<file path="src/rtl/hdmi_sync_pkg.sv">
// Shared definitions for the multi-channel HDMI word aligner: TMDS control
// tokens, the per-channel search state encoding and a token matcher.
package hdmi_sync_pkg;

    localparam logic [9:0] TOK0 = 10'h354;
    localparam logic [9:0] TOK1 = 10'h0ab;
    localparam logic [9:0] TOK2 = 10'h154;
    localparam logic [9:0] TOK3 = 10'h2ab;

    typedef enum logic [1:0] {
        SEARCH = 2'd0,
        VERIFY = 2'd1,
        LOCKED = 2'd2
    } sync_state_e;

    function automatic logic is_ctrl_token(input logic [9:0] w);
        return (w == TOK0) || (w == TOK1) || (w == TOK2) || (w == TOK3);
    endfunction

endpackage

</file>
<file path="src/rtl/hdmi_slip_search.sv">
// One channel of the aligner: two-word history, token hit flag and the
// SEARCH/VERIFY/LOCKED slip search, advanced only on the shared window-end strobe.
module hdmi_slip_search
    import hdmi_sync_pkg::*;
#(
    parameter int W      = 10,
    parameter int SW     = $clog2(W),
    parameter int LOCK_N = 4,
    parameter int MISS_N = 2
) (
    input  logic            clk,
    input  logic            reset,
    input  logic [W-1:0]    i_data,
    input  logic            i_win_end,
    output logic [2*W-1:0]  o_hist,
    output logic [SW-1:0]   o_slip,
    output logic            o_locked,
    output logic            o_drop
);

    localparam int GW = $clog2(LOCK_N + 1);
    localparam int MW = $clog2(MISS_N + 1);

    logic [W-1:0]   cur_q, cur_d;
    logic [W-1:0]   prev_q, prev_d;
    logic [SW-1:0]  slip_q, slip_d, slip_inc;
    sync_state_e    state_q, state_d;
    logic [GW-1:0]  good_q, good_d, good_inc;
    logic [MW-1:0]  miss_q, miss_d, miss_inc;
    logic           hit_q, hit_d;
    logic           locked_q, locked_d;
    logic [2*W-1:0] hist;
    logic [W-1:0]   aligned;
    logic           match;
    logic           hit_any;

    assign hist     = {cur_q, prev_q};
    assign o_hist   = hist;
    assign o_slip   = slip_q;
    assign o_locked = locked_q;

    always_comb begin
        cur_d   = i_data;
        prev_d  = cur_q;
        aligned = W'(hist >> slip_q);
        match   = is_ctrl_token(10'(aligned));
        // A token seen on the window-end cycle itself still counts for that window.
        hit_any = hit_q | match;
    end

    always_comb begin
        state_d  = state_q;
        slip_d   = slip_q;
        good_d   = good_q;
        miss_d   = miss_q;
        locked_d = locked_q;
        hit_d    = hit_any;
        o_drop   = 1'b0;
        slip_inc = (slip_q >= SW'(W - 1)) ? '0 : slip_q + 1'b1;
        good_inc = (good_q >= GW'(LOCK_N)) ? good_q : good_q + 1'b1;
        miss_inc = (miss_q >= MW'(MISS_N)) ? miss_q : miss_q + 1'b1;

        if (i_win_end) begin
            hit_d = 1'b0;
            case (state_q)
                SEARCH: begin
                    if (hit_any) begin
                        state_d = VERIFY;
                        good_d  = GW'(1);
                    end else begin
                        slip_d  = slip_inc;
                    end
                end
                VERIFY: begin
                    if (hit_any) begin
                        good_d = good_inc;
                        if (good_inc >= GW'(LOCK_N)) begin
                            state_d  = LOCKED;
                            locked_d = 1'b1;
                            miss_d   = '0;
                        end
                    end else begin
                        state_d = SEARCH;
                        slip_d  = slip_inc;
                        good_d  = '0;
                    end
                end
                LOCKED: begin
                    if (hit_any) begin
                        miss_d = '0;
                    end else begin
                        miss_d = miss_inc;
                        if (miss_inc >= MW'(MISS_N)) begin
                            state_d  = SEARCH;
                            locked_d = 1'b0;
                            slip_d   = slip_inc;
                            miss_d   = '0;
                            good_d   = '0;
                            o_drop   = 1'b1;
                        end
                    end
                end
                default: begin
                    state_d = SEARCH;
                end
            endcase
        end
    end

    always_ff @(posedge clk) begin
        if (reset) begin
            cur_q    <= '0;
            prev_q   <= '0;
            slip_q   <= '0;
            state_q  <= SEARCH;
            good_q   <= '0;
            miss_q   <= '0;
            hit_q    <= 1'b0;
            locked_q <= 1'b0;
        end else begin
            cur_q    <= cur_d;
            prev_q   <= prev_d;
            slip_q   <= slip_d;
            state_q  <= state_d;
            good_q   <= good_d;
            miss_q   <= miss_d;
            hit_q    <= hit_d;
            locked_q <= locked_d;
        end
    end

endmodule

</file>
<file path="src/rtl/hdmi_multisync.sv">
// NCH-channel HDMI word aligner: shared window counter, per-channel slip search,
// auto/manual slip select into the output register. HDMISYNC_LOSSCOUNT_EN adds o_loss_count.
module hdmi_multisync
    import hdmi_sync_pkg::*;
#(
    parameter int  NCH     = 3,
    parameter int  W       = 10,
    parameter int  WIN_LG2 = 10,
    parameter int  LOCK_N  = 4,
    parameter int  MISS_N  = 2,
    localparam int SW      = $clog2(W)
) (
    input  logic              i_pix_clk,
    input  logic              i_reset,
    input  logic              i_automatic_sync,
    input  logic [NCH*SW-1:0] i_manual_slip,
    input  logic [NCH*W-1:0]  i_data,
    output logic [NCH*W-1:0]  o_data,
    output logic [NCH*SW-1:0] o_slip,
    output logic [NCH-1:0]    o_locked,
    output logic              o_all_locked
`ifdef HDMISYNC_LOSSCOUNT_EN
    ,
    output logic [15:0]       o_loss_count
`endif
);

    logic [WIN_LG2-1:0]          win_q, win_d;
    logic                        win_end;
    logic [NCH-1:0][2*W-1:0]     hist;
    logic [NCH-1:0][SW-1:0]      auto_slip;
    logic [NCH-1:0][SW-1:0]      man_slip;
    logic [NCH-1:0][SW-1:0]      sel_slip;
    logic [NCH-1:0]              locked;
    logic [NCH-1:0]              drop;
    logic [NCH-1:0][W-1:0]       data_q, data_d;
    logic                        all_locked_q, all_locked_d;

    assign win_end = &win_q;
    assign win_d   = win_q + 1'b1;

    for (genvar k = 0; k < NCH; k++) begin : g_ch
        hdmi_slip_search #(
            .W      (W),
            .SW     (SW),
            .LOCK_N (LOCK_N),
            .MISS_N (MISS_N)
        ) u_search (
            .clk       (i_pix_clk),
            .reset     (i_reset),
            .i_data    (i_data[k*W +: W]),
            .i_win_end (win_end),
            .o_hist    (hist[k]),
            .o_slip    (auto_slip[k]),
            .o_locked  (locked[k]),
            .o_drop    (drop[k])
        );
    end

    always_comb begin
        man_slip = '0;
        sel_slip = '0;
        data_d   = '0;
        for (int k = 0; k < NCH; k++) begin
            // Out-of-range software slips pin to the last valid rotation.
            man_slip[k] = (i_manual_slip[k*SW +: SW] >= SW'(W - 1)) ? SW'(W - 1)
                                                                     : i_manual_slip[k*SW +: SW];
            sel_slip[k] = i_automatic_sync ? auto_slip[k] : man_slip[k];
            data_d[k]   = W'(hist[k] >> sel_slip[k]);
        end
        all_locked_d = &locked;
    end

    always_ff @(posedge i_pix_clk) begin
        if (i_reset) begin
            win_q        <= '0;
            data_q       <= '0;
            all_locked_q <= 1'b0;
        end else begin
            win_q        <= win_d;
            data_q       <= data_d;
            all_locked_q <= all_locked_d;
        end
    end

    assign o_data       = data_q;
    assign o_slip       = auto_slip;
    assign o_locked     = locked;
    assign o_all_locked = all_locked_q;

`ifdef HDMISYNC_LOSSCOUNT_EN
    localparam int DW = $clog2(NCH + 1);

    logic [15:0]   loss_q, loss_d;
    logic [16:0]   loss_sum;
    logic [DW-1:0] n_drop;

    always_comb begin
        n_drop = '0;
        for (int k = 0; k < NCH; k++) begin
            n_drop = n_drop + DW'(drop[k]);
        end
        loss_sum = {1'b0, loss_q} + 17'(n_drop);
        loss_d   = loss_sum[16] ? 16'hffff : loss_sum[15:0];
    end

    always_ff @(posedge i_pix_clk) begin
        if (i_reset) begin
            loss_q <= '0;
        end else begin
            loss_q <= loss_d;
        end
    end

    assign o_loss_count = loss_q;
`else
    logic unused_drop;
    assign unused_drop = ^drop;
`endif

endmodule
</file>
<file path="config.mk">
export PLATFORM = ihp-sg13g2
export DESIGN_NAME = hdmi_multisync
export DESIGN_NICKNAME = d
export VERILOG_FILES = /design/src/rtl/hdmi_sync_pkg.sv /design/src/rtl/hdmi_slip_search.sv /design/src/rtl/hdmi_multisync.sv
export SDC_FILE = /design/constraint.sdc
export NUM_CORES = 1
export LEC_CHECK = 0
export BUFFER_PORTS_ARGS = -buffer_cell sg13g2_buf_2
export CORE_UTILIZATION = 42
export CTS_BUF_LIST = sg13g2_buf_16
export DETAILED_ROUTE_END_ITERATION = 8
export GPL_TIMING_DRIVEN = 0
export MAX_ROUTING_LAYER = Metal4
export PLACE_DENSITY_LB_ADDON = 0.15
export SETUP_SLACK_MARGIN = 0.02
export SLEW_MARGIN = 20
export SYNTH_ARGS = -nofsm -noshare
export SYNTH_HDL_FRONTEND = slang
export SYNTH_SLANG_ARGS = --single-unit
</file>
<file path="constraint.sdc">
create_clock -name i_pix_clk -period 2 [get_ports i_pix_clk]
set_input_delay 0.4 -clock i_pix_clk [delete_from_list [all_inputs] [get_ports i_pix_clk]]
set_output_delay 0.4 -clock i_pix_clk [all_outputs]
set_load 0.1 [all_outputs]
</file>
==> out/summary.log, run 1 <==
[clock_network] Skew-Pair Late Insertion Delay 0.29 ns
[clock_network] number of buffers between clock root and the deepest sink 3
[route] First-pass DRT Iterations 4
[power] internal power summed over all cells 7.99 mW
[setup_path] crit path DAT 2.13 ns
[route] Routed Metal2 length 24900 um
[final_layout] fill cell total of the finished layout 2486
[route] wirelength, routed 49300 um
[logic_synthesis] basic-gate share of the synthesized area counting and, or, nand and nor cells 18.9%
[setup_path] element type at the critical path start register
[grt] sum of overflow across all layers after global routing 0
[final_layout] area overhead of the layout relative to synthesis 32.5%
[sta] crit share post-route 99.5%
[power] worst IR drop on VDD 7.09 mV
[grt] gr usage total 13.8%
[clock_network] register clock-pin slew on the reported worst setup and hold paths 0.02 ns
[setup_path] Worst Setup End Kind register
[final_layout] combined area of the multi-input logic cells 11500 um^2
[power] P_leak 1490 nW
[sta] slack of the critical path 0.0106 ns
[place] RePlAce Congestion 0.596
[floorplan] I/O pin cnt 91
[final_layout] fin cells 1566
[power] sequential share of power 39.2%
[route] Antenna Nets Post-Route 0
[route] Metal3 wire len 22100 um
[sta] Peak Freq 0.503 GHz
[route] vias 10100
[logic_synthesis] cell area after technology mapping 20000 um^2
[power] Clock power frac 48.7%
[floorplan] area inside the core boundary 46800 um^2
[place] worst-case setup slack after placement -0.868 ns
[logic_synthesis] largest family of logic cells by synthesized area multiplexers
[grt] vias in the first global route 10400
[logic_synthesis] xor/xnor share of the synthesized area 0.726%
[setup_path] worst-case register-to-register setup slack 0.01 ns
[setup_path] crit path max fanout 8
[logic_synthesis] FF+latch count, synth 137
[floorplan] vertical die dimension 253 um
[logic_synthesis] share of synthesized area occupied by flip-flops and latches 33.6%
[route] residual DRC count 0
[logic_synthesis] compound-gate portion of the synthesized area 8.29%
[final_layout] Final #Nets 1601
[floorplan] Core Rows 57
[power] combinational fraction of design power 12.2%
[clock_network] number of hold-repair buffers added at the cts stage 0
[setup_path] Slowest cell on crit path sg13g2_mux4_1
[clock_network] TritonCTS sink count 137
[clock_network] number of buffers created by CTS 49
[setup_path] FF-to-FF End g_ch[1].u_search.o_locked
[setup_path] class of the most critical setup path register to register
[setup_path] critical path's most frequent cell sg13g2_buf_1
[grt] number of antenna violations at the first check in global routing 0
[sta] largest clock skew in the final design 0.00990 ns
[clock_network] deepest level of the CTS H-tree 5
[setup_path] CP max stage delay 0.25 ns
[floorplan] width of the die 253 um
[setup_path] startpoint of the worst-slack reg-to-reg timing path g_ch[1].u_search.cur_q[8]
[route] First DRT Iteration DRCs 568
[floorplan] Starting Density 42.7%
[setup_path] crit path capture g_ch[1].u_search.o_locked
[clock_network] TritonCTS clock tree built
[power] sw frac 19.6%
[sta] time the final worst path needs with I/O delays and setup 1.99 ns
[place] placed cell count 1453
[sta] final number of max-transition violations 0
[outcome] outcome finished, violations left
[route] via density per instance 6.45
[setup_path] cell breakdown of the critical path buf_1, buf_1, mux4_1, buf_2, nand2_1, and4_1, o21ai_1, a221oi_1, buf_2, nor3_2, buf_1, or4_1, a221oi_1
[flow_run] # Max-Cap Violations 0
[place] quantity of I/O buffers inserted on ports 89
[final_layout] area occupied by registers 6740 um^2
[logic_synthesis] area leader, netlist sg13g2_dfrbpq_1
[grt] largest net degree at the start of global routing 17
[sta] pins over their fanout limit 1
[sta] final-layout worst hold slack 0.260 ns
[logic_synthesis] gate count after technology mapping 1120
[sta] endpoints failing hold 0
[logic_synthesis] most frequently used flop master after synthesis sg13g2_dfrbpq_1
[grt] wire length of the first global-routing pass 74500 um
[sta] final number of setup-violating endpoints 0
[final_layout] antenna cell count 0
[final_layout] share of cells above drive strength 1 22.5%
[worst_hold_path] type of the worst min-delay path input port to register
[sta] Tightest Pin Transition 0.406 ns
[power] power dissipated by switching net loads 1.95 mW
[logic_synthesis] synth cell count leaders sg13g2_dfrbpq_1 (137), sg13g2_mux2_1 (118), sg13g2_nor2b_1 (93)
[floorplan] number of tap instances 0
[outcome] failing checks max-fanout violations
[power] pwr dens 375 nW/um^2
[sta] setup repair after global routing missed its margin true
[logic_synthesis] number of distinct library cells after synthesis 40
[floorplan] area of the die 64100 um^2
[sta] relative slew slack 83.8%
[logic_synthesis] share of Yosys cell area claimed by the top area cell type 33.6%
[setup_path] critical path startpoint g_ch[1].u_search.cur_q[8]
[logic_synthesis] yosys warns 1
[setup_path] required time at the endpoint of the critical path 2.14 ns
[route] wire length per cell after detailed routing 31.5 um
[setup_path] R2R cell count 13
[logic_synthesis] cells taking the most area after synthesis sg13g2_dfrbpq_1 (34%), sg13g2_mux4_1 (17%), sg13g2_mux2_1 (11%), sg13g2_nor2b_1 (4.2%), sg13g2_buf_1 (3.0%)
[clock_network] Root Driver sg13g2_buf_16
[logic_synthesis] multiplexer share of the synthesized area 29.1%
[logic_synthesis] Post-Synthesis Mean Instance Area 17.8 um^2
[route] Metal4 layer wire length in the routed design 2370 um
[place] detailed placement HPWL 36400 um
[logic_synthesis] top-count cell post-synth sg13g2_dfrbpq_1
==> worst min path at each step <==
stage / endpoint / slack, ns / from / depth (start not counted)
finish: g_ch[1].u_search.cur_q[4] / 0.26 / i_data[14] / 2
global route: g_ch[1].u_search.cur_q[1] / 0.22 / i_data[11] / 2
CTS: g_ch[1].u_search.cur_q[1] / 0.21 / i_data[11] / 2
detailed placement: win_q[0] / 0.31 / win_q[0] / 1
global placement: o_all_locked / 0.30 / g_ch[0].u_search.o_locked / 2
floorplan: o_all_locked / 0.27 / g_ch[2].u_search.o_locked / 2
==> metal layers <==
layer   up-vias  global-route usage (%)  part of all wire (%)
Metal5        -                       -                     0
Metal4        0                   0.269                   4.8
Metal3      349                    16.2                    45
Metal2     4731                    24.2                    50
Metal1     5020                       -                     -
==> through the flow <==
stage	TNS, ns	instance area (um^2)	total power [mW]	util, %
detailed placement	-38.40	22600	5.02	48.2
global route	-0.612	26500	10.2	56.5
CTS	0	26000	9.93	55.6
finish	0	26500	9.94	56.5
floorplan	0	21000	4.74	-
global placement	-9.37	21800	4.97	46.5
==> cells by family after synthesis <==
group,count (synthesis)
simple gates,411
mux,219
buf+inv,187
compound gates,155
flops,137
xor+xnor,10
other cells,1
==> flip-flops by register name, indices dropped and copies added (netlist names) <==
name	flops
g_ch.u_search.good_q	9
g_ch.u_search.state_q	6
g_ch.u_search.prev_q	30
g_ch.u_search.o_slip	12
g_ch.u_search.o_locked	3
o_all_locked	1
o_data	30
g_ch.u_search.hit_q	3
win_q	10
g_ch.u_search.miss_q	3
g_ch.u_search.cur_q	30
==> critical path, delay by kind of cell (launching register included) <==
family,cells,cell delay (ns)
AND/OR/NAND/NOR,4,0.45
multiplexers,1,0.25
AO/OA/AOI/OAI,3,0.41
flip-flops,1,0.16
buffers and inverters,5,0.57
==> area by class of cell <==
class,instances,share of cell area [%]
multi-input combinational,795,43.4
inverter,35,0.836
clock inverter,12,0.247
buffer,131,5.95
tie,137,3.75
sequential,137,25.4
timing repair buffer,270,12.0
clock buffer,49,8.39
==> power groups by stage <==
| stage | Sequential [mW] | Clock [mW] | Combinational [mW] |
|---|---|---|---|
| 6_report | 3.89 | 4.84 | 1.21 |
| 5_1_grt | 3.90 | 5.02 | 1.28 |
| 4_1_cts | 3.89 | 4.88 | 1.16 |
| 3_5_place_dp | 3.90 | 0 | 1.12 |
| 3_3_place_gp | 3.90 | 0 | 1.07 |
| 2_1_floorplan | 4.04 | 0 | 0.707 |
==> what timing repair did <==
item                       in CTS  in global routing
gates cloned                    0                  0
setup endpoints to repair      66                 40
resized for setup             151                 64
pin swaps                      34                 47
setup buffers                  53                 29
==> placed cells by master, fill, tap and decap left out, types with 10 or more instances in the layout <==
| master | synthesis | final |
|---|---|---|
| sg13g2_a21o_1 | 16 | 16 |
| sg13g2_a21oi_1 | 44 | 38 |
| sg13g2_a221oi_1 | 24 | 24 |
| sg13g2_a22oi_1 | 35 | 35 |
| sg13g2_and2_1 | 32 | 32 |
| sg13g2_and3_1 | 12 | 12 |
| sg13g2_buf_1 | 82 | 155 |
| sg13g2_buf_16 | 3 | 66 |
| sg13g2_buf_2 | 34 | 155 |
| sg13g2_buf_4 | 16 | 32 |
| sg13g2_buf_8 | 17 | 42 |
| sg13g2_dfrbpq_1 | 137 | 124 |
| sg13g2_dfrbpq_2 | 0 | 13 |
| sg13g2_inv_1 | 30 | 38 |
| sg13g2_mux2_1 | 118 | 118 |
| sg13g2_mux2_2 | 10 | 10 |
| sg13g2_mux4_1 | 91 | 91 |
| sg13g2_nand2_1 | 58 | 56 |
| sg13g2_nand2b_1 | 17 | 17 |
| sg13g2_nand3_1 | 26 | 26 |
| sg13g2_nand4_1 | 24 | 24 |
| sg13g2_nor2_1 | 71 | 69 |
| sg13g2_nor2b_1 | 93 | 92 |
| sg13g2_nor3_1 | 32 | 29 |
| sg13g2_o21ai_1 | 36 | 36 |
| sg13g2_tiehi | 1 | 137 |
No activity file was read; power rests on OpenSTA's default activity.
==> run 2, diff against run 1 <==
--- a/config.mk
+++ b/config.mk
@@ -6,7 +6,7 @@
 export NUM_CORES = 1
 export LEC_CHECK = 0
 export BUFFER_PORTS_ARGS = -buffer_cell sg13g2_buf_2
-export CORE_UTILIZATION = 42
+export CORE_UTILIZATION = 55
 export CTS_BUF_LIST = sg13g2_buf_16
 export DETAILED_ROUTE_END_ITERATION = 8
 export GPL_TIMING_DRIVEN = 0
==> run 2 against run 1 <==
Against the previous run: the run ends with max-fanout violations, negative setup slack unresolved; critical path depth unchanged; die area decreased by 21%; sequential share of layout area decreased by 0.050 points; worst setup slack got worse by 0.081 ns; first-iteration DRC count increased by 74%; non-clock buffer count increased by 11; combinational power about the same; critical path type unchanged; sequential power about the same.
==> out/summary.log, run 2 (same netlist as run 1, synthesis figures left out) <==
[power] worst IR drop on VDD 15.4 mV [+120%]
[power] sequential share of power 39.2% [about the same]
[final_layout] fin cells 1575 [+0.57%]
[power] pwr dens 375 nW/um^2 [-0.13%]
[sta] final number of setup-violating endpoints 13 [+13]
[setup_path] worst-case register-to-register setup slack -0.07 ns [-0.08 ns]
[clock_network] number of buffers created by CTS 49 [unchanged]
[grt] Metal3 global-route usage 19.5% [+3.3 points]
[final_layout] Util after Layout 73.8% [+17 points]
[route] wirelength, routed 50900 um [+3.3%]
[floorplan] area of the die 50900 um^2 [-21%]
[clock_network] Skew-Pair Late Insertion Delay 0.30 ns [about the same]
[floorplan] Core Rows 50 [-12%]
[setup_path] crit path DAT 2.21 ns [+0.08 ns]
[flow_run] # Max-Cap Violations 0 [unchanged]
[grt] number of antenna violations at the first check in global routing 0 [unchanged]
[outcome] outcome finished, violations left
[outcome] failing checks max-fanout violations, negative setup slack
[clock_network] number of hold-repair buffers added at the cts stage 0 [unchanged]
[sta] final setup TNS -0.286 ns [-0.286 ns]
[sta] slack of the critical path -0.0700 ns [-0.0806 ns]
[clock_network] number of buffers between clock root and the deepest sink 3 [unchanged]
[place] RePlAce Congestion 0.607 [+1.9%]
[power] sw frac 19.7% [+0.098 points]
[floorplan] area inside the core boundary 35900 um^2 [-23%]
[route] First-pass DRT Iterations 5 [+1]
[setup_path] class of the most critical setup path register to register
[grt] vias in the first global route 10300 [-0.93%]
[grt] Metal2 Track Usage GR 32.4% [+8.2 points]
[grt] wire length of the first global-routing pass 75300 um [+1.0%]
[worst_hold_path] Hold Crit Depth 2 [unchanged]
[sta] endpoints failing hold 0 [unchanged]
[grt] largest net degree at the start of global routing 17 [unchanged]
[sta] relative slew slack 85.6% [+1.8 points]
[sta] final number of max-transition violations 0 [unchanged]
[grt] sum of overflow across all layers after global routing 0 [unchanged]
[floorplan] I/O pin cnt 91 [unchanged]
[floorplan] number of tap instances 0 [unchanged]
[grt] global-route layer with the greatest usage Metal2
[setup_path] crit path max fanout 8 [unchanged]
[setup_path] R2R cell count 13 [unchanged]
[power] Clock power frac 48.6% [about the same]
[setup_path] required time at the endpoint of the critical path 2.14 ns [about the same]
[final_layout] share of cells above drive strength 1 22.7% [+0.19 points]
[final_layout] Final #Nets 1612 [+0.69%]
[clock_network] TritonCTS sink count 137 [unchanged]
[power] combinational fraction of design power 12.2% [about the same]
[route] via density per instance 6.80 [+5.4%]
[grt] gr usage total 17.7% [+3.9 points]
[worst_hold_path] type of the worst min-delay path input port to register
[place] quantity of I/O buffers inserted on ports 89 [unchanged]
[power] power dissipated by switching net loads 1.96 mW [+0.49%]
[place] placed cell count 1453 [unchanged]
[setup_path] Worst Setup End Kind register
[final_layout] area overhead of the layout relative to synthesis 32.6%
[route] vias 10700 [+6.0%]
[sta] largest clock skew in the final design 0.0205 ns [+0.0106 ns]
[final_layout] commonest non-fill, non-tap cells in the layout sg13g2_buf_2 (163), sg13g2_buf_1 (160), sg13g2_tiehi (137)
[floorplan] width of the die 226 um [-11%]
[setup_path] element type at the critical path start register
[power] internal power summed over all cells 7.98 mW [-0.12%]
[grt] GR Metal4 Demand/Resource 0.534% [+0.26 points]
[setup_path] critical path startpoint g_ch[1].u_search.o_slip[0]
[floorplan] vertical die dimension 226 um [-11%]
[place] worst-case setup slack after placement -0.683 ns [+0.184 ns]
[power] P_leak 837 nW [-44%]
[clock_network] deepest level of the CTS H-tree 5 [unchanged]
[sta] Peak Freq 0.483 GHz [-3.9%]
[final_layout] fill cell total of the finished layout 1473 [-41%]
[place] detailed placement HPWL 35300 um [-3.1%]
[sta] Tightest Pin Transition 0.361 ns [-0.0446 ns]
[route] residual DRC count 0 [unchanged]
[clock_network] TritonCTS clock tree built
[sta] setup repair after global routing missed its margin true
[route] Antenna Nets Post-Route 0 [unchanged]
[sta] time the final worst path needs with I/O delays and setup 2.07 ns [+0.0806 ns]
[clock_network] Root Driver sg13g2_buf_16
[sta] pins over their fanout limit 1 [unchanged]
[final_layout] antenna cell count 0 [unchanged]
[route] wire length per cell after detailed routing 32.3 um [+2.7%]
[setup_path] FF-to-FF End g_ch[1].u_search.o_locked
[final_layout] most common cell after layout, fill and taps aside sg13g2_buf_2
[floorplan] Starting Density 55.6% [+13 points]
[setup_path] startpoint of the worst-slack reg-to-reg timing path g_ch[1].u_search.o_slip[0]
[clock_network] register clock-pin slew on the reported worst setup and hold paths 0.02 ns [about the same]
[route] First DRT Iteration DRCs 986 [+74%]
[setup_path] crit path capture g_ch[1].u_search.o_locked
[sta] crit share post-route 104% [+4.0 points]
==> run 2: cell count changes in the layout (fill, tap and decap cells not counted), moves of 4 or more <==
cell	delta
sg13g2_nand2_1	-4
sg13g2_buf_1	+5
sg13g2_buf_4	-5
sg13g2_nand2_2	+4
sg13g2_buf_2	+8
sg13g2_buf_8	+6
==> run 2: worst min path at each step <==
stage,start,endpoint
after CTS,i_data[10],g_ch[1].u_search.cur_q[0]
after global placement,g_ch[0].u_search.o_locked,o_all_locked
after detailed placement,g_ch[1].u_search.o_locked,o_all_locked
after global routing,i_data[19],g_ch[1].u_search.cur_q[9]
final,i_data[19],g_ch[1].u_search.cur_q[9]
after floorplan,g_ch[2].u_search.o_locked,o_all_locked
==> run 2: routing by layer <==
layer / vias to the layer above / part of all wire, % / wire length, um
Metal1: 5039 / - / -
Metal3: 683 / 42 / 21300
Metal2: 4985 / 50 / 25300
Metal4: 0 / 8.4 / 4260
Metal5: - / 0 / 0
==> run 2: per-stage QoR <==
step / hold slack [ns] / area, um^2 / power, mW
finish: 0.251 / 26500 / 9.94
CTS: 0.222 / 25900 / 9.91
detailed placement: 0.301 / 22600 / 5.02
global route: 0.171 / 26500 / 10.2
global placement: 0.304 / 21800 / 4.96
floorplan: 0.268 / 21000 / 4.74
==> run 2: worst max-delay path: stages, from the launching register on <==
cell and delay (ns):
sg13g2_dfrbpq_2 0.19, sg13g2_buf_2 0.09, sg13g2_buf_4 0.14, sg13g2_mux4_1 0.27
sg13g2_a22oi_1 0.13, sg13g2_and4_1 0.18, sg13g2_o21ai_1 0.06, sg13g2_a221oi_1 0.19
sg13g2_buf_2 0.14, sg13g2_buf_1 0.08, sg13g2_nor3_2 0.05, sg13g2_buf_1 0.08
sg13g2_or4_1 0.20, sg13g2_a221oi_1 0.14
==> run 2: area by class of cell <==
cell class                 count  area (um^2)  share of cell area [%]
multi-input combinational    795        11500                    43.3
sequential                   137         6730                    25.4
tie                          137          994                    3.75
clock buffer                  49         2220                    8.38
timing repair buffer         277         3100                    11.7
clock inverter                10         54.4                   0.205
inverter                      35          221                   0.835
buffer                       135         1700                    6.42
==> run 2: power by group through the flow <==
stage                     clock network, mW  logic, mW  registers, mW
after detailed placement                  0       1.12           3.90
after CTS                              4.85       1.17           3.88
after floorplan                           0      0.707           4.04
after global placement                    0       1.06           3.90
final                                  4.83       1.22           3.89
after global routing                   5.01       1.28           3.90
==> run 2: what timing repair did <==
item,4_1_cts,5_1_grt
resized for setup,139,73
pin swaps,30,66
setup buffers,42,44
setup endpoints to repair,66,50
hold endpoints to repair,0,0
==> run 3, diff against run 2 <==
--- a/config.mk
+++ b/config.mk
@@ -5,8 +5,8 @@
 export SDC_FILE = /design/constraint.sdc
 export NUM_CORES = 1
 export LEC_CHECK = 0
-export BUFFER_PORTS_ARGS = -buffer_cell sg13g2_buf_2
-export CORE_UTILIZATION = 55
+export BUFFER_PORTS_ARGS = -buffer_cell sg13g2_buf_4
+export CORE_UTILIZATION = 56
 export CTS_BUF_LIST = sg13g2_buf_16
 export DETAILED_ROUTE_END_ITERATION = 8
 export GPL_TIMING_DRIVEN = 0
==> run 3 against run 2 <==
Against the previous run: the run still ends with max-fanout violations, negative setup slack unresolved; sequential power hardly changed; largest power group unchanged; total power grew 1.1%; fmax decreased by 3.7%; clock skew is 0.015 ns lower; final cell count rose by 0.32%; routed wire length up 5.0%; worst hold slack gained 0.010 ns; critical path type unchanged; highest routed layer unchanged; non-clock buffer count increased by 3; sequential share of layout area shrank 0.50 points; final area rose by 2.2%; count of clock-buffer cells in the layout unchanged.
==> out/summary.log, run 3 (same netlist as run 1, synthesis figures left out) <==
[outcome] outcome finished, violations left
[outcome] failing checks max-fanout violations, negative setup slack
[setup_path] cell breakdown of the critical path buf_8, buf_16, buf_8, buf_16, mux2_1, a221oi_1, nor3_1, a22oi_1, buf_1, nor4_2, buf_1, or4_2, a221oi_1, a21o_1
[sta] final number of max-transition violations 0 [unchanged]
[setup_path] Slowest cell on crit path sg13g2_a221oi_1
[setup_path] R2R cell count 14 [+1]
[flow_run] # Max-Cap Violations 0 [unchanged]
[clock_network] TritonCTS clock tree built
[final_layout] commonest non-fill, non-tap cells in the layout sg13g2_buf_1 (160), sg13g2_tiehi (137), sg13g2_buf_4 (127)
[final_layout] fill cell total of the finished layout 1316 [-11%]
[clock_network] deepest level of the CTS H-tree 5 [unchanged]
[place] detailed placement HPWL 35900 um [+1.5%]
[power] internal power summed over all cells 8.04 mW [+0.74%]
[power] worst IR drop on VDD 17.1 mV [+11%]
[sta] final number of setup-violating endpoints 14 [+1]
[final_layout] Final #Nets 1615 [+0.19%]
[power] combinational fraction of design power 12.9% [+0.7 points]
[setup_path] Worst Setup End Kind register
[power] power dissipated by switching net loads 2.01 mW [+2.6%]
[floorplan] area inside the core boundary 34900 um^2 [-2.7%]
[final_layout] share of cells above drive strength 1 23.2% [+0.56 points]
[setup_path] kind of cell adding the most delay to the critical path compound AO/OA/AOI/OAI gates
[place] worst-case setup slack after placement -0.662 ns [+0.0212 ns]
[sta] Tightest Pin Transition 0.323 ns [-0.0380 ns]
[sta] Peak Freq 0.465 GHz [-3.7%]
[place] placed cell count 1453 [unchanged]
[final_layout] fin cells 1580 [+0.32%]
[sta] final setup TNS -1.06 ns [-0.778 ns]
[sta] slack of the critical path -0.149 ns [-0.0786 ns]
[setup_path] buffer and inverter count on the worst path 6 [+1]
[sta] setup repair after global routing missed its margin true
[floorplan] number of tap instances 0 [unchanged]
[sta] relative slew slack 87.1% [+1.5 points]
[worst_hold_path] Hold Crit Depth 2 [unchanged]
[clock_network] number of hold-repair buffers added at the cts stage 0 [unchanged]
[floorplan] area of the die 50100 um^2 [-1.5%]
[power] P_leak 765 nW [-8.7%]
[sta] endpoints failing hold 0 [unchanged]
[power] sequential share of power 38.8% [-0.4 points]
[grt] vias in the first global route 10500 [+1.8%]
[route] residual DRC count 0 [unchanged]
[route] First-pass DRT Iterations 5 [unchanged]
[grt] sum of overflow across all layers after global routing 0 [unchanged]
[route] vias 11000 [+2.9%]
[route] wirelength, routed 53400 um [+5.0%]
[sta] final-layout worst hold slack 0.261 ns [+0.00995 ns]
[setup_path] element type at the critical path start register
[floorplan] width of the die 224 um [-0.76%]
[sta] pins over their fanout limit 1 [unchanged]
[power] pwr dens 371 nW/um^2 [-1.1%]
[place] RePlAce Congestion 0.635 [+4.6%]
[floorplan] Core Rows 49 [-2.0%]
[setup_path] crit path DAT 2.32 ns [+0.11 ns]
[setup_path] required time at the endpoint of the critical path 2.17 ns [+0.03 ns]
[setup_path] class of the most critical setup path register to register
[route] Metal4 layer wire length in the routed design 5890 um [+38%]
[clock_network] Skew-Pair Late Insertion Delay 0.29 ns [about the same]
[grt] number of antenna violations at the first check in global routing 0 [unchanged]
[grt] largest net degree at the start of global routing 17 [unchanged]
[final_layout] most common cell after layout, fill and taps aside sg13g2_buf_1
[final_layout] area overhead of the layout relative to synthesis 35.6%
[setup_path] crit path max fanout 8 [unchanged]
[place] quantity of I/O buffers inserted on ports 89 [unchanged]
[clock_network] number of buffers created by CTS 49 [unchanged]
[worst_hold_path] type of the worst min-delay path input port to register
[clock_network] TritonCTS sink count 137 [unchanged]
[setup_path] worst-case register-to-register setup slack -0.15 ns [-0.08 ns]
[floorplan] Starting Density 57.2% [+1.6 points]
[sta] time the final worst path needs with I/O delays and setup 2.15 ns [+0.0786 ns]
[grt] gr usage total 18.1% [+0.47 points]
[route] Metal3 wire len 22800 um [+7.0%]
[route] First DRT Iteration DRCs 952 [-3.4%]
[route] wire length per cell after detailed routing 33.8 um [+4.7%]
[sta] crit share post-route 107% [+3.9 points]
[power] sw frac 20.0% [+0.29 points]
[final_layout] antenna cell count 0 [unchanged]
[floorplan] vertical die dimension 224 um [-0.76%]
[route] Antenna Nets Post-Route 0 [unchanged]
[clock_network] Root Driver sg13g2_buf_16
[route] Routed Metal2 length 24700 um [-2.3%]
[sta] largest clock skew in the final design 0.00599 ns [-0.0145 ns]
[clock_network] register clock-pin slew on the reported worst setup and hold paths 0.02 ns [about the same]
[grt] wire length of the first global-routing pass 76800 um [+2.0%]
[floorplan] I/O pin cnt 91 [unchanged]
[setup_path] CP max stage delay 0.29 ns [+0.02 ns]
[power] Clock power frac 48.3% [-0.3 points]
[setup_path] critical path depth 14 [+1]
[route] via density per instance 6.97 [+2.6%]
[clock_network] number of buffers between clock root and the deepest sink 3 [unchanged]
[run 3: final timing paths]
kind / from / endpoint
max: g_ch[0].u_search.o_slip[2] / g_ch[0].u_search.good_q[2]
min: i_data[20] / g_ch[2].u_search.cur_q[0]
max reg2reg: g_ch[0].u_search.o_slip[2] / g_ch[0].u_search.good_q[2]
min reg2reg: g_ch[1].u_search.o_locked / o_all_locked
[run 3: metal layers]
layer	vias to the layer above	share of wire, %	GRT usage (%)
Metal1	5047	-	-
Metal2	5080	46	31.8
Metal3	892	43	20.6
Metal4	0	11	1.33
Metal5	-	0	-
[run 3: metrics by stage]
stage / instance area (um^2) / util, % / total power [mW]
floorplan: 21000 / - / 4.74
global placement: 22300 / 63.8 / 5.00
detailed placement: 23100 / 66.0 / 5.06
CTS: 26100 / 74.7 / 9.94
global route: 27100 / 77.6 / 10.3
finish: 27100 / 77.6 / 10.0
[run 3: power groups by stage]
| stage | Combinational, mW | Clock, mW | Sequential [mW] |
|---|---|---|---|
| 2_1_floorplan | 0.707 | 0 | 4.04 |
| 3_3_place_gp | 1.10 | 0 | 3.90 |
| 3_5_place_dp | 1.16 | 0 | 3.90 |
| 4_1_cts | 1.20 | 4.86 | 3.88 |
| 5_1_grt | 1.35 | 5.01 | 3.90 |
| 6_report | 1.29 | 4.86 | 3.90 |
[run 3: final cells by class]
cell class	instances	area, um^2	area share (%)
multi-input cells	795	11500	42.4
flip-flops and latches	137	6740	24.9
repair buffers	280	3640	13.4
clock buffers	49	2220	8.20
plain buffers	135	1710	6.32
tie cells	137	994	3.67
inverters	35	221	0.817
clock inverters	12	65.3	0.241
[run 3: repair_timing]
| item | 4_1_cts | 5_1_grt |
|---|---|---|
| pin swaps | 25 | 57 |
| cloned | 0 | 0 |
| gates resized for setup | 128 | 99 |
| setup endpoints to repair | 66 | 57 |
| setup buffers | 30 | 53 |
